[src/rtl/rx_data_field_controller.sv]
// 802.11a receive DATA-field sequencer: recovers the descrambler seed from SERVICE, descrambles
// and delivers PSDU bits, and discards SERVICE/TAIL/PAD. Optional macro: RX_SERVICE_CHECK_EN.
module rx_data_field_controller #(
  parameter int SERVICE_BITS = 16,
  parameter int TAIL_BITS    = 6
) (
  input  logic        clk,
  input  logic        rst_n,
  input  logic        signal_valid,
  input  logic [3:0]  signal_rate,
  input  logic [11:0] signal_length,
  input  logic        signal_error,
  input  logic        bit_in,
  input  logic        bit_valid,
  output logic        data_out,
  output logic        data_valid,
  output logic        busy,
  output logic        done,
  output logic        rate_error
`ifdef RX_SERVICE_CHECK_EN
  ,
  output logic        service_error
`endif
);

  typedef enum logic [2:0] {IDLE, SEED, SERVICE, PSDU, TAIL, PAD} state_t;

  state_t      state, state_n;
  logic [7:1]  lfsr, lfsr_n;
  logic [14:0] cnt, cnt_n;
  logic [7:0]  sym_cnt, sym_cnt_n;
  logic [7:0]  n_dbps, n_dbps_n;
  logic [11:0] len_q, len_n;
  logic        data_out_n, data_valid_n, done_n, rate_error_n;
  logic        fb, sym_wrap, frame_ok;
  logic [7:0]  dbps_dec;
  logic [14:0] psdu_last;

  function automatic logic [7:0] rate_to_dbps(input logic [3:0] rate);
    case (rate)
      4'b1101: rate_to_dbps = 8'd24;
      4'b1111: rate_to_dbps = 8'd36;
      4'b0101: rate_to_dbps = 8'd48;
      4'b0111: rate_to_dbps = 8'd72;
      4'b1001: rate_to_dbps = 8'd96;
      4'b1011: rate_to_dbps = 8'd144;
      4'b0001: rate_to_dbps = 8'd192;
      4'b0011: rate_to_dbps = 8'd216;
      default: rate_to_dbps = 8'd0;
    endcase
  endfunction

  assign fb        = lfsr[7] ^ lfsr[4];
  assign sym_wrap  = (sym_cnt == n_dbps - 8'd1);
  assign dbps_dec  = rate_to_dbps(signal_rate);
  assign frame_ok  = (dbps_dec != 8'd0) && (signal_length != 12'd0) && !signal_error;
  assign psdu_last = {len_q, 3'b000} - 15'd1;
  assign busy      = (state != IDLE);

`ifdef RX_SERVICE_CHECK_EN
  logic service_error_n;
`endif

  always_comb begin
    state_n      = state;
    lfsr_n       = lfsr;
    cnt_n        = cnt;
    sym_cnt_n    = sym_cnt;
    n_dbps_n     = n_dbps;
    len_n        = len_q;
    data_out_n   = data_out;
    data_valid_n = 1'b0;
    done_n       = 1'b0;
    rate_error_n = rate_error;
`ifdef RX_SERVICE_CHECK_EN
    service_error_n = service_error;
`endif
    if (state == IDLE) begin
      if (signal_valid) begin
        if (frame_ok) begin
          rate_error_n = 1'b0;
          n_dbps_n     = dbps_dec;
          len_n        = signal_length;
          cnt_n        = '0;
          sym_cnt_n    = '0;
          state_n      = SEED;
`ifdef RX_SERVICE_CHECK_EN
          service_error_n = 1'b0;
`endif
        end else begin
          rate_error_n = 1'b1;
        end
      end
    end else if (bit_valid) begin
      // Every consumed bit advances the OFDM symbol position, whatever field it belongs to
      sym_cnt_n = sym_wrap ? 8'd0 : sym_cnt + 8'd1;
      cnt_n     = cnt + 15'd1;
      lfsr_n    = {lfsr[6:1], fb};
      case (state)
        SEED: begin
          lfsr_n = {lfsr[6:1], bit_in};
          if (cnt == 15'd6) begin
            cnt_n   = '0;
            state_n = SERVICE;
          end
        end
        SERVICE: begin
`ifdef RX_SERVICE_CHECK_EN
          if (bit_in ^ fb) service_error_n = 1'b1;
`endif
          if (cnt == 15'(SERVICE_BITS - 8)) begin
            cnt_n   = '0;
            state_n = PSDU;
          end
        end
        PSDU: begin
          data_out_n   = bit_in ^ fb;
          data_valid_n = 1'b1;
          if (cnt == psdu_last) begin
            cnt_n   = '0;
            state_n = TAIL;
          end
        end
        TAIL: begin
          if (cnt == 15'(TAIL_BITS - 1)) begin
            cnt_n = '0;
            if (sym_wrap) begin
              state_n = IDLE;
              done_n  = 1'b1;
            end else begin
              state_n = PAD;
            end
          end
        end
        PAD: begin
          if (sym_wrap) begin
            cnt_n   = '0;
            state_n = IDLE;
            done_n  = 1'b1;
          end
        end
        default: state_n = IDLE;
      endcase
    end
  end

  always_ff @(posedge clk or negedge rst_n) begin
    if (!rst_n) begin
      state      <= IDLE;
      lfsr       <= '0;
      cnt        <= '0;
      sym_cnt    <= '0;
      n_dbps     <= '0;
      len_q      <= '0;
      data_out   <= 1'b0;
      data_valid <= 1'b0;
      done       <= 1'b0;
      rate_error <= 1'b0;
    end else begin
      state      <= state_n;
      lfsr       <= lfsr_n;
      cnt        <= cnt_n;
      sym_cnt    <= sym_cnt_n;
      n_dbps     <= n_dbps_n;
      len_q      <= len_n;
      data_out   <= data_out_n;
      data_valid <= data_valid_n;
      done       <= done_n;
      rate_error <= rate_error_n;
    end
  end

`ifdef RX_SERVICE_CHECK_EN
  always_ff @(posedge clk or negedge rst_n) begin
    if (!rst_n) service_error <= 1'b0;
    else        service_error <= service_error_n;
  end
`endif

endmodule

[config.mk]
export PLATFORM = ihp-sg13g2
export DESIGN_NAME = rx_data_field_controller
export DESIGN_NICKNAME = d
export VERILOG_FILES = /design/src/rtl/rx_data_field_controller.sv
export SDC_FILE = /design/constraint.sdc
export NUM_CORES = 1
export LEC_CHECK = 0
export ABC_AREA = 1
export BUFFER_PORTS_ARGS = -buffer_cell sg13g2_buf_2
export CAP_MARGIN = 10
export CORE_UTILIZATION = 33
export CTS_BUF_LIST = sg13g2_buf_16
export CTS_CLUSTER_DIAMETER = 80
export DETAILED_ROUTE_END_ITERATION = 10
export PLACE_DENSITY = 0.51
export SYNTH_ARGS = -nofsm -noshare
export SYNTH_HDL_FRONTEND = slang
export SYNTH_SLANG_ARGS = --single-unit
[constraint.sdc]
create_clock -name clk -period 1.65 [get_ports clk]
set_input_delay 0.0825 -clock clk [delete_from_list [all_inputs] [get_ports clk]]
set_output_delay 0.0825 -clock clk [all_outputs]
set_load 0.02 [all_outputs]
## Yosys cells after proc, flatten, opt, wreduce, memory -nomap -nowiden

Memory sizes are Yosys's and may differ from the RTL's.
Index checks and enable logic that the tools add are counted.

| word-level totals | value |
|---|---|
| bits in registers | 57 |
| bits in latches | 0 |
| bits in writable memories | 0 |
| bits in read-only memories | 96 |
| input bits | 22 |
| output and inout bits | 5 |
| logic and storage cells | 85 |
| memories | 1 |

Memory list:

| name | words | width | rd ports | clocked after Yosys merged registers in | wr ports | line | source |
|---|---|---|---|---|---|---|---|
| (no name shown) | 16 | 6 | 1 | 0 | 0 | 40 | `case (rate)` |

| cells by class | value |
|---|---|
| add/subtract/negate cells | 4 |
| multipliers | 0 |
| div/mod/pow operators | 0 |
| magnitude comparators | 0 |
| equal/unequal tests | 17 |
| shift operators | 0 |
| mux-type cells | 36 |
| bitwise operators | 3 |
| reduce and logical (&&, ||, !) cells | 14 |

Operators with widths:

| operator | count |
|---|---|
| 15-bit 2-to-1 mux | 9 |
| 15-bit one-hot mux with 5 select lines | 1 |
| 8-bit 2-to-1 mux | 5 |
| 15-bit by 3-bit equality test with 1-bit output, second input constant | 2 |
| 3-bit 2-to-1 mux | 10 |
| 15-bit by 1-bit adder with 15-bit output, second input constant | 1 |
| 15-bit equality test | 1 |
| 15-bit by 4-bit equality test with 1-bit output, second input constant | 1 |
| 3-bit != test, second input constant | 5 |
| 3-bit one-hot mux with 5 select lines | 1 |
| 15-bit by 1-bit subtractor with 15-bit output, second input constant | 1 |
| 12-bit nonzero test | 1 |
| 1-bit 2-to-1 mux | 9 |
| 3-bit AND reduction | 3 |
| 8-bit by 1-bit adder with 8-bit output, second input constant | 1 |
| 8-bit equality test | 1 |
| 8-bit AND reduction | 1 |
| 8-bit nonzero test | 1 |
| 8-bit by 1-bit subtractor with 8-bit output, second input constant | 1 |
| 3-bit by 2-bit equality test with 1-bit output, second input constant | 2 |
| 3-bit equality test, second input constant | 2 |
| 2-bit != test, second input constant | 2 |
| 2-bit AND reduction | 2 |
| 3-bit by 1-bit equality test with 1-bit output, second input constant | 1 |
| other kinds (8) | 10 |

## Depth between registers and ports, before layout

Gate-level depths: netlist of run 1.

| depth | value |
|---|---|
| depth after elaboration | 7 |
| gate-level depth with buffers | 17 |
| gate-level depth less buffers | 16 |

## Least setup slack after synthesis of run 1

No wires, ideal clock.

| path | value |
|---|---|
| path kind | flip-flop to flip-flop |
| start | reg cnt[1] |
| end | reg cnt[14] |
| setup time | 117 ps |
| arrival | 1354 ps |
| data required time | 1533 ps |
| setup slack | 180 ps |
| stages on the path, launching flop included | 15 |
| path buffers | 0 |
| clock period less this slack | 1470 ps |
| path through | dfrbpq_1 -> nand3_1 -> nor2_2 -> nand2_2 -> nor2_2 -> nand2_2 -> nor2_2 -> nand3_1 -> nor2_2 -> nand3_1 -> nor2_2 -> nand2b_2 -> a21oi_1 -> nand2_1 -> nand2_1 |

| on the way | value |
|---|---|
| cells in the longest elaborated chain, start to end | 5 |
| elaborated cells on any way between the ends | 13 |
| those cells by class | add/sub: 1; eq/ne: 4; mux: 8 |

Ends and longest elaborated chain:

| item | line | source |
|---|---|---|
| from (decl) | 30 | `logic [14:0] cnt, cnt_n;` |
| from (signal assigned) | 162 | `cnt <= cnt_n;` |
| 15-bit by 1-bit adder with 15-bit output, or another cell as far along | 97 | `cnt_n = cnt + 15'd1;` |
| 15-bit 2-to-1 mux (on tied branches) | n/a |  |
| 15-bit one-hot mux with 5 select lines (*) | 99 | `case (state)` |
| 15-bit 2-to-1 mux (*) | 94 | `end else if (bit_valid) begin` |
| 15-bit 2-to-1 mux (*) | 78 | `if (state == IDLE) begin` |

Every way passes the cells marked *; elsewhere a longest branch is shown, timed or not. The select of a mux whose other input is x is not followed.
A chain may end at the register's enable or synchronous reset.

## Worst setup path after layout of run 1

| path | value |
|---|---|
| start | reg len_q[1] |
| end | reg cnt[6] |

| on the way | value |
|---|---|
| cells in the longest elaborated chain, start to end | 6 |

Ends and longest elaborated chain:

| item | line | source |
|---|---|---|
| from (decl) | 33 | `logic [11:0] len_q, len_n;` |
| from (signal assigned) | 165 | `len_q <= len_n;` |
| 15-bit by 1-bit subtractor with 15-bit output | 57 | `assign psdu_last = {len_q, 3'b000} - 15'd1;` |
| 15-bit equality test | 119 | `if (cnt == psdu_last) begin` |
| 15-bit 2-to-1 mux | 119 |  |
| 15-bit one-hot mux with 5 select lines | 99 |  |
| 15-bit 2-to-1 mux | 94 |  |
| 15-bit 2-to-1 mux | 78 |  |

Every way passes these cells. The select of a mux whose other input is x is not followed.

==> results of run 1 <==
## cell usage after synthesis
master / instances / area share [%]
nand2_1: 112 / 14
inv_1: 56 / 5.2
dfrbpq_1: 55 / 46
nor2_1: 50 / 6.1
a21oi_1: 35 / 5.4
nand3_1: 24 / 3.7
nor3_1: 21 / 3.2
xnor2_1: 16 / 3.9
o21ai_1: 8 / 1.2
mux2_1: 6 / 1.8
nor2_2: 6 / 1.1
nor4_1: 6 / 1.1
and2_1: 5 / 0.77
buf_1: 5 / 0.61
nand2_2: 4 / 0.74
nand2b_1: 4 / 0.61
nand4_1: 4 / 0.74
xor2_1: 4 / 0.98
a21o_1: 2 / 0.43
a22oi_1: 2 / 0.37
buf_4: 2 / 0.49
nor2b_1: 2 / 0.31
a221oi_1: 1 / 0.25
and3_1: 1 / 0.21
inv_2: 1 / 0.12
nand2b_2: 1 / 0.25
nand3b_1: 1 / 0.21
nor3_2: 1 / 0.28
nor4_2: 1 / 0.37
or2_1: 1 / 0.15
## worst max-delay path: stages, from the launching register on
cell      delay [ps]
dfrbpq_2         190
nor2_2            70
nand4_1           90
buf_2            120
nor4_2           150
nand3_1          160
buf_2            120
nand2_2           30
xnor2_1           80
nand3_1          140
nand2_2           80
nand2_2           90
buf_8            110
nand2_2           30
nand2_2           40
## logic make-up after synthesis
logic type,after synthesis,synth area share (%)
AND/OR/NAND/NOR,244,33.6
flip-flops,55,45.6
buffers and inverters,64,6.38
AO/OA/AOI/OAI,48,7.64
multiplexers,6,1.84
XOR/XNOR,20,4.91
## per-layer routing
metal   vias up  track usage (%)
Metal1     1621                -
Metal2     1254             12.6
Metal3       26             8.95
Metal4        0                0
Metal5        -                0
## registers in the layout, indices dropped and copies added (netlist names)
name / cells
rate_error: 1
lfsr: 7
data_out: 1
done: 1
data_valid: 1
sym_cnt: 8
len_q: 12
state: 3
cnt: 15
n_dbps: 6
## power by group
group / total, mW / internal [mW] / switching [mW]
Combinational: 1.56 / 0.668 / 0.889
Sequential: 2.57 / 2.40 / 0.168
Clock: 1.18 / 0.794 / 0.382
## final cells by class
cell class / count / area share (%)
Multi-Input combinational cell: 318 / 41.8
Sequential cell: 55 / 38.0
Timing Repair Buffer: 84 / 9.98
Clock buffer: 9 / 5.75
Inverter: 57 / 4.47
Clock inverter: 1 / 0.0766
## path summary, 6_finish.rpt
| path | endpoint | slack, ps | from |
|---|---|---|---|
| setup reg to reg | cnt[6] | 20 | len_q[1] |
| hold reg to reg | rate_error | 290 | rate_error |
| setup / recovery | cnt[6] | 20 | len_q[1] |
| max in group asynchronous | n_dbps[5] | 1000 | rst_n |
| hold / removal | done | 100 | bit_valid |
| min in group asynchronous | done | 180 | rst_n |
## stage by stage
step	setup TNS, ps	setup slack, ps	utilization, %	instance area (um^2)
detailed placement	-92.3	-60.2	36.3	6410
finish	0	18.6	40.2	7110
global placement	-29.2	-21.4	36.3	6410
CTS	0	5.20	38.8	6850
global route	-1870	-145	40.2	7110
floorplan	0	180	-	5910
## what timing repair did
action                     CTS  global route
setup buffers                3            12
hold buffers                 0             0
pin swaps                    2            16
setup endpoints to repair    2            18
resized for setup            0            42
==> qor.yml, run 1 <==
run_status:
  outcome: "complete, no violations"
synth:
  yosysSeqAreaShare_pct: 45.6
  syn_nets: 459
  syn-instance-count: 437
  ys_ff_latch: 55
  synth_area_um2: 5910
  syn_avg_cell_area_um2: 13.5
  synth_cell_types: 30
  yosys_warnings: 1
drt:
  drt_iter0_drc: 143
  vias: 2901
  viasPerCell: 5.54
  metal3_length_mm: 5.07
  drt_wl_total_mm: 10.9
  first_pass_iters: 4
  top_layer: "Metal4"
  drc: 0
  antenna_left: 0
  wl_metal4_um: 101
  wl_metal2_mm: 5.69
  wl_per_cell_um: 20.7
power:
  power.leakage_nw: 689
  vdd_ir_drop_max_mv: 9.50
  powerDensity_nw_per_um2: 747
  power_mw: 5.31
finish:
  multi_input_area_um2: 2970
  nets: 547
  drive_above_1_share_pct: 18.3
  final_cell_mix: "nand2_1 (87), inv_1 (54), dfrbpq_1 (53)"
  mostFrequentLayoutCell: "nand2_1"
  stdcell_count: 524
  area_growth_pct: 20.2
  antenna_cells: 0
  ff_latch_area_um2: 2700
  fill_cells: 1140
cts:
  cts_root_buf: "buf_16"
  clk_pin_slew_ps: 20
  clock_path_buffers: 2
  clk_latency_ps: 160
  cts_buffers: 9
  cts_tree: "done"
  cts.htree.levels: 3
  cts_sinks: 55
global_routing:
  grt_max_degree: 9
  antenna_found_initial: 0
  grt_pass1_vias: 3062
  grt_use_total_pct: 5.31
  grt_pass1_wl_mm: 17.6
  overflow: 0
floorplanning:
  std_cell_rows: 35
  tapCellCount: 0
  ios: 27
  initial_utilization_pct: 33.5
  die_area_um2: 28500
  die_x_um: 169
  die_height_um: 169
  core_area_um2: 17700
worst_setup_path:
  cp_max_fo: 7
  crit_arrival_ps: 1680
  crit_path_end_kind: "register"
  crit_required_ps: 1700
  criticalPathCategory: "register to register"
  r2r_cells: 14
  cp-start-kind: "register"
sta:
  fin_crit_sh_pct: 98.9
  rsz0062_at_grt: "yes"
  setup_violations: 0
  max_freq_ghz: 0.613
  hold-worst-slack_ps: 98.5
  drv_fanout: 0
  worst_pin_slew_ps: 237
  hold_violations: 0
  max_slew_margin_pct: 90.5
  fin_crit_ps: 1630
  maxSlewViolCount: 0
  finClkSkew_ps: 2.26
worst_hold_path:
  hp-class: "input pin to register"
  min_path_cells: 3
run:
  cap_violations: 0
placement:
  portBuffers: 26
  hpwl_mm: 8.30
  dp.cells: 499
  gp_congestion: 0.480
(Power assumes the default switching activity.)
==> run 2, diff against run 1 <==
Settings changed: PLACE_DENSITY 0.51 to 0.61.
Clock period 1.65 ns to 1.5 ns, I/O delays scaled along.
==> run 2 against run 1 <==
Against the previous run:
- the flow now finishes with violations (setup timing)
- design area up 1.7%
- non-clock buffer count up 21
- wire length down 6.1%
- clock skew up 3.5 ps
- utilization up 0.69 points
- die area unchanged
- largest cell class unchanged
==> qor.yml, run 2 (synthesized netlist as in run 1, its figures left out) <==
run_status:
  outcome: "finished, violations left"
  failed_checks: "setup timing"
placement:
  gp_congestion: 0.521  # +8.6%
  portBuffers: 26  # unchanged
  hpwl_mm: 8.19  # -1.4%
  dp.cells: 528  # +5.8%
  dp_slack_ps: -104  # -44.1 ps
worst_setup_path:
  cp_max_fo: 5  # -2
  crit_required_ps: 1540  # -160 ps
  crit_arrival_ps: 1640  # -40 ps
  r2r_start: "len_q[1]"
  cp-start-kind: "register"
  r2r_slack_ps: -90  # -110 ps
  criticalPathCategory: "register to register"
  crit_path_end_kind: "register"
  crit_start: "len_q[1]"
floorplanning:
  die_height_um: 169  # unchanged
  die_area_um2: 28500  # unchanged
  initial_utilization_pct: 33.5  # unchanged
  std_cell_rows: 35  # unchanged
  tapCellCount: 0  # unchanged
  die_x_um: 169  # unchanged
  ios: 27  # unchanged
  core_area_um2: 17700  # unchanged
cts:
  cts_hold_buffers: 0  # unchanged
  clock_path_buffers: 2  # unchanged
  cts.htree.levels: 3  # unchanged
  cts_root_buf: "buf_16"
  clk_latency_ps: 170  # about the same
  cts_sinks: 55  # unchanged
  clk_pin_slew_ps: 20  # about the same
  cts_tree: "done"
  cts_buffers: 9  # unchanged
drt:
  wl_metal2_mm: 5.03  # -12%
  antenna_left: 0  # unchanged
  first_pass_iters: 4  # unchanged
  metal3_length_mm: 4.86  # -4.2%
  vias: 3027  # +4.3%
  drt_wl_total_mm: 10.2  # -6.1%
  viasPerCell: 5.55  # +0.32%
  wl_per_cell_um: 18.7  # -9.8%
  drc: 0  # unchanged
  drt_iter0_drc: 141  # -1.4%
  wl_metal4_um: 310  # +210%
finish:
  nets: 568  # +3.8%
  area_growth_pct: 22.3
  mostFrequentLayoutCell: "nand2_1"
  drive_above_1_share_pct: 16.1  # -2.2 points
  final_cell_mix: "nand2_1 (94), buf_1 (69), inv_1 (55)"
  largest_reg_flops: 15  # unchanged
  stdcell_count: 545  # +4.0%
  regMostFlops: "cnt"
  antenna_cells: 0  # unchanged
  reg_top3: "cnt (15), len_q (12), sym_cnt (8)"
sta:
  max_freq_ghz: 0.628  # +2.4%
  hold-worst-slack_ps: 93.8  # -4.64 ps
  worst_pin_slew_ps: 225  # -12.4 ps
  finClkSkew_ps: 5.78  # +3.52 ps
  fin_crit_sh_pct: 106  # +7.4 points
  fin_crit_ps: 1590  # -37.9 ps
  fin_ws_ps: -93.5  # -112 ps
  setup_violations: 15  # +15
  maxSlewViolCount: 0  # unchanged
  hold_violations: 0  # unchanged
  max_slew_margin_pct: 91.0  # +0.49 points
  rsz0062_at_grt: "yes"
  drv_fanout: 0  # unchanged
global_routing:
  grt_pass1_wl_mm: 17.1  # -2.5%
  grt_max_degree: 9  # unchanged
  grt_pass1_vias: 3054  # -0.26%
  grt_use_total_pct: 5.12  # -0.18 points
  overflow: 0  # unchanged
  antenna_found_initial: 0  # unchanged
power:
  power.leakage_nw: 682  # -1.1%
  vdd_ir_drop_max_mv: 7.32  # -23%
  powerDensity_nw_per_um2: 811  # +8.7%
  power_mw: 5.86  # +11%
worst_hold_path:
  worstHoldStart: "bit_valid"
  hp-class: "input pin to register"
run:
  cap_violations: 0  # unchanged
-- run 2: worst paths after layout --
path,endpoint,cells after the start
min reg2reg,rate_error,2
max in group asynchronous,lfsr[5],3
min,done,3
min in group asynchronous,sym_cnt[1],1
max,cnt[13],14
max reg2reg,cnt[13],14
-- run 2: repair_timing --
item / CTS / global route
gates resized for setup: 6 / 24
hold endpoints to repair: 0 / 0
pin swaps: 3 / 7
setup endpoints to repair: 16 / 25
setup buffers: 4 / 4
-- run 2: per-stage QoR --
| stage | util, % | cell area [um^2] | TNS, ps |
|---|---|---|---|
| 6_report | 40.9 | 7230 | -1100 |
| 5_1_grt | 40.9 | 7230 | -4640 |
| 4_1_cts | 40.2 | 7110 | -1220 |
| 3_5_place_dp | 37.6 | 6640 | -1060 |
| 3_3_place_gp | 37.6 | 6640 | -845 |
| 2_1_floorplan | - | 5910 | 0 |
-- run 2: layout make-up --
type | instances | area [um^2]
Clock inverter | 1 | 5.44
Sequential cell | 55 | 2700
Timing Repair Buffer | 105 | 853
Multi-Input combinational cell | 318 | 2950
Fill cell | 1144 | 10400
Clock buffer | 9 | 408
Inverter | 57 | 316
-- run 2: worst max-delay path, stage by stage, from the launching register on --
cell and delay, ps:
dfrbpq_2 190, nor2_2 80, nand4_1 100, buf_4 110, nor4_2 150, nand3_1 160, a21oi_1 100, nand2_1 70
nand2_1 40, nand3_1 130, nand2_2 90, nand2_2 70, buf_2 100, nand2_1 40, nand2_1 50
-- run 2: power breakdown --
| group | switching (mW) | internal, mW | total (mW) |
|---|---|---|---|
| sequential | 0.170 | 2.64 | 2.81 |
| combinational | 1.00 | 0.773 | 1.78 |
| clock | 0.403 | 0.873 | 1.28 |
-- run 2: metal layers --
layer   global-route usage, %  part of all wire (%)  up-vias
Metal4                      0                   3.0        0
Metal5                      0                     0        -
Metal1                      -                     -     1657
Metal2                   12.1                    49     1304
Metal3                   8.73                    48       66
==> run 3, diff against run 2 <==
Settings changed: MAX_ROUTING_LAYER from default to Metal4.
==> run 3 against run 2 <==
Against the previous run:
- the run still ends with setup timing unresolved
- sequential power about the same
- clock skew down 4.3 ps
- first-iteration DRC count decreased by 12%
- combinational power is essentially flat
- register-to-register slack gained 20 ps
- design area grew 0.10%
- worst hold slack gained 3.3 ps
==> qor.yml, run 3 (synthesized netlist as in run 1, its figures left out) <==
finish:
  mostFrequentLayoutCell: "nand2_1"
  area_growth_pct: 22.4
  largest_reg_flops: 15  # unchanged
  nets: 568  # unchanged
  final_cell_mix: "nand2_1 (93), buf_1 (68), inv_1 (55)"
  reg_top3: "cnt (15), len_q (12), sym_cnt (8)"
  regMostFlops: "cnt"
  drive_above_1_share_pct: 16.7  # +0.55 points
  antenna_cells: 0  # unchanged
drt:
  drt_iter0_drc: 124  # -12%
  vias: 3013  # -0.46%
  wl_per_cell_um: 18.7  # -0.21%
  antenna_left: 0  # unchanged
  first_pass_iters: 4  # unchanged
  viasPerCell: 5.53  # -0.46%
  drc: 0  # unchanged
  drt_wl_total_mm: 10.2  # -0.21%
worst_setup_path:
  worst_path_largest_cell_delay_ps: 180  # about the same
  r2r_slack_ps: -70  # +20 ps
  crit_chain: "nor2_2 -> nand4_1 -> buf_4 -> nor4_2 -> nand3_1 -> a21oi_1 -> nand2_1 -> nand2_1 -> nand3_1 -> nand2_2 -> nand2_2 -> buf_2 -> nand2_1 -> nand2_1"
  r2r_cells: 14  # unchanged
  crit_arrival_ps: 1620  # -20 ps
  reg2reg_to: "cnt[13]"
  timing.critical_path.mode_cell: "nand2_1"
  crit_buf_inv: 2  # unchanged
  crit_path_end_kind: "register"
  cp_max_fo: 5  # unchanged
  critical_path.slowest_cell: "dfrbpq_2"
  cp-start-kind: "register"
  crit_family: "simple AND/OR/NAND/NOR gates"
  r2r_start: "len_q[0]"
  crit_required_ps: 1540  # about the same
  criticalPathCategory: "register to register"
power:
  power_mw: 5.88  # +0.29%
  powerDensity_nw_per_um2: 813  # +0.19%
  power.leakage_nw: 682  # about the same
  vdd_ir_drop_max_mv: 7.33  # +0.20%
floorplanning:
  core_area_um2: 17700  # unchanged
  die_height_um: 169  # unchanged
  initial_utilization_pct: 33.5  # unchanged
  ios: 27  # unchanged
  std_cell_rows: 35  # unchanged
  tapCellCount: 0  # unchanged
  die_area_um2: 28500  # unchanged
  die_x_um: 169  # unchanged
cts:
  cts_hold_buffers: 0  # unchanged
  cts_root_buf: "buf_16"
  clk_pin_slew_ps: 20  # about the same
  clk_latency_ps: 160  # about the same
  clock_path_buffers: 2  # unchanged
  cts_sinks: 55  # unchanged
  cts_buffers: 9  # unchanged
  cts_tree: "done"
  cts.htree.levels: 3  # unchanged
global_routing:
  grtUsagemetal4_pct: 0  # unchanged
  grt_busiest_layer: "Metal2"
  grt_util_metal3_pct: 8.73  # unchanged
  grt_use_total_pct: 7.10  # +2.0 points
  overflow: 0  # unchanged
  grt_max_degree: 9  # unchanged
  metal2_usage_pct: 12.1  # -0.032 points
  grt_pass1_wl_mm: 17.2  # +0.17%
  antenna_found_initial: 0  # unchanged
  grt_pass1_vias: 3071  # +0.56%
worst_hold_path:
  worstHoldStart: "bit_valid"
  whs_endpoint: "done"
  min_path_cells: 3  # unchanged
  hp-class: "input pin to register"
sta:
  drv_fanout: 0  # unchanged
  fin_crit_sh_pct: 105  # -1.4 points
  finClkSkew_ps: 1.46  # -4.32 ps
  maxSlewViolCount: 0  # unchanged
  rsz0062_at_grt: "yes"
  max_freq_ghz: 0.636  # +1.4%
  hold_violations: 0  # unchanged
  fin_ws_ps: -72.0  # +21.6 ps
  worst_pin_slew_ps: 222  # -2.80 ps
  fin_crit_ps: 1570  # -21.6 ps
  max_slew_margin_pct: 91.1  # +0.11 points
  setup_violations: 15  # unchanged
placement:
  gp_congestion: 0.648  # +24%
  hpwl_mm: 8.19  # unchanged
  dp_slack_ps: -104  # unchanged
  portBuffers: 26  # unchanged
run:
  cap_violations: 0  # unchanged
run_status:
  outcome: "finished, violations left"
  failed_checks: "setup timing"
## run 3: changes by cell type in the layout (fill, tap and decap cells not counted)
cell and change:
nand2_2 +1, nand2_1 -1, buf_2 +1, dfrbpq_2 +1
dfrbpq_1 -1, buf_1 -1
## run 3: worst reg2reg max path: cells and delay by family (launching register included)
| family | cells | stage delay, ps |
|---|---|---|
| AO/OA/AOI/OAI | 1 | 100 |
| flip-flops | 1 | 180 |
| AND/OR/NAND/NOR | 11 | 980 |
| buffers and inverters | 2 | 210 |
## run 3: routing by layer
| metal | wire [um] | vias up |
|---|---|---|
| Metal1 | - | 1656 |
| Metal2 | 5030 | 1303 |
| Metal4 | 298 | 0 |
| Metal5 | 0 | - |
| Metal3 | 4840 | 54 |
## run 3: area by class of cell
class | instances | area, um^2
Fill cell | 1141 | 10400
Multi-Input combinational cell | 318 | 2950
Sequential cell | 55 | 2700
Timing Repair Buffer | 105 | 855
Clock buffer | 9 | 408
Inverter | 57 | 316
Clock inverter | 1 | 5.44
## run 3: how the worst max path moves through the flow
stage	endpoint	depth (start not counted)	from	slack, ps
after floorplan	cnt[14]	14	cnt[1]	30
after global placement	cnt[10]	17	cnt[2]	-70
after detailed placement	cnt[11]	15	len_q[1]	-100
after CTS	cnt[10]	17	cnt[0]	-100
after global routing	cnt[13]	15	len_q[0]	-310
final	cnt[13]	14	len_q[0]	-70
## run 3: stage by stage
step	TNS [ps]	area (um^2)	instances	utilization (%)	hold slack, ps
after floorplan	0	5910	437	-	172
after global placement	-845	6640	528	37.6	261
after detailed placement	-1060	6640	528	37.6	263
after CTS	-1220	7110	542	40.2	82.0
after global routing	-4350	7230	545	41.0	89.5
final	-829	7230	545	41.0	97.1
## run 3: what timing repair did
action                                  CTS  global route
endpoints found under the setup margin   16            24
endpoints found under the hold margin     0             0
setup buffers                             4             4
pin swaps                                 3            10
gates resized for setup                   6            27
## run 3: power breakdown
| part | switching (mW) | internal (mW) |
|---|---|---|
| Combinational | 1.01 | 0.778 |
| Clock | 0.404 | 0.873 |
| Sequential | 0.172 | 2.64 |
| Total | 1.59 | 4.29 |
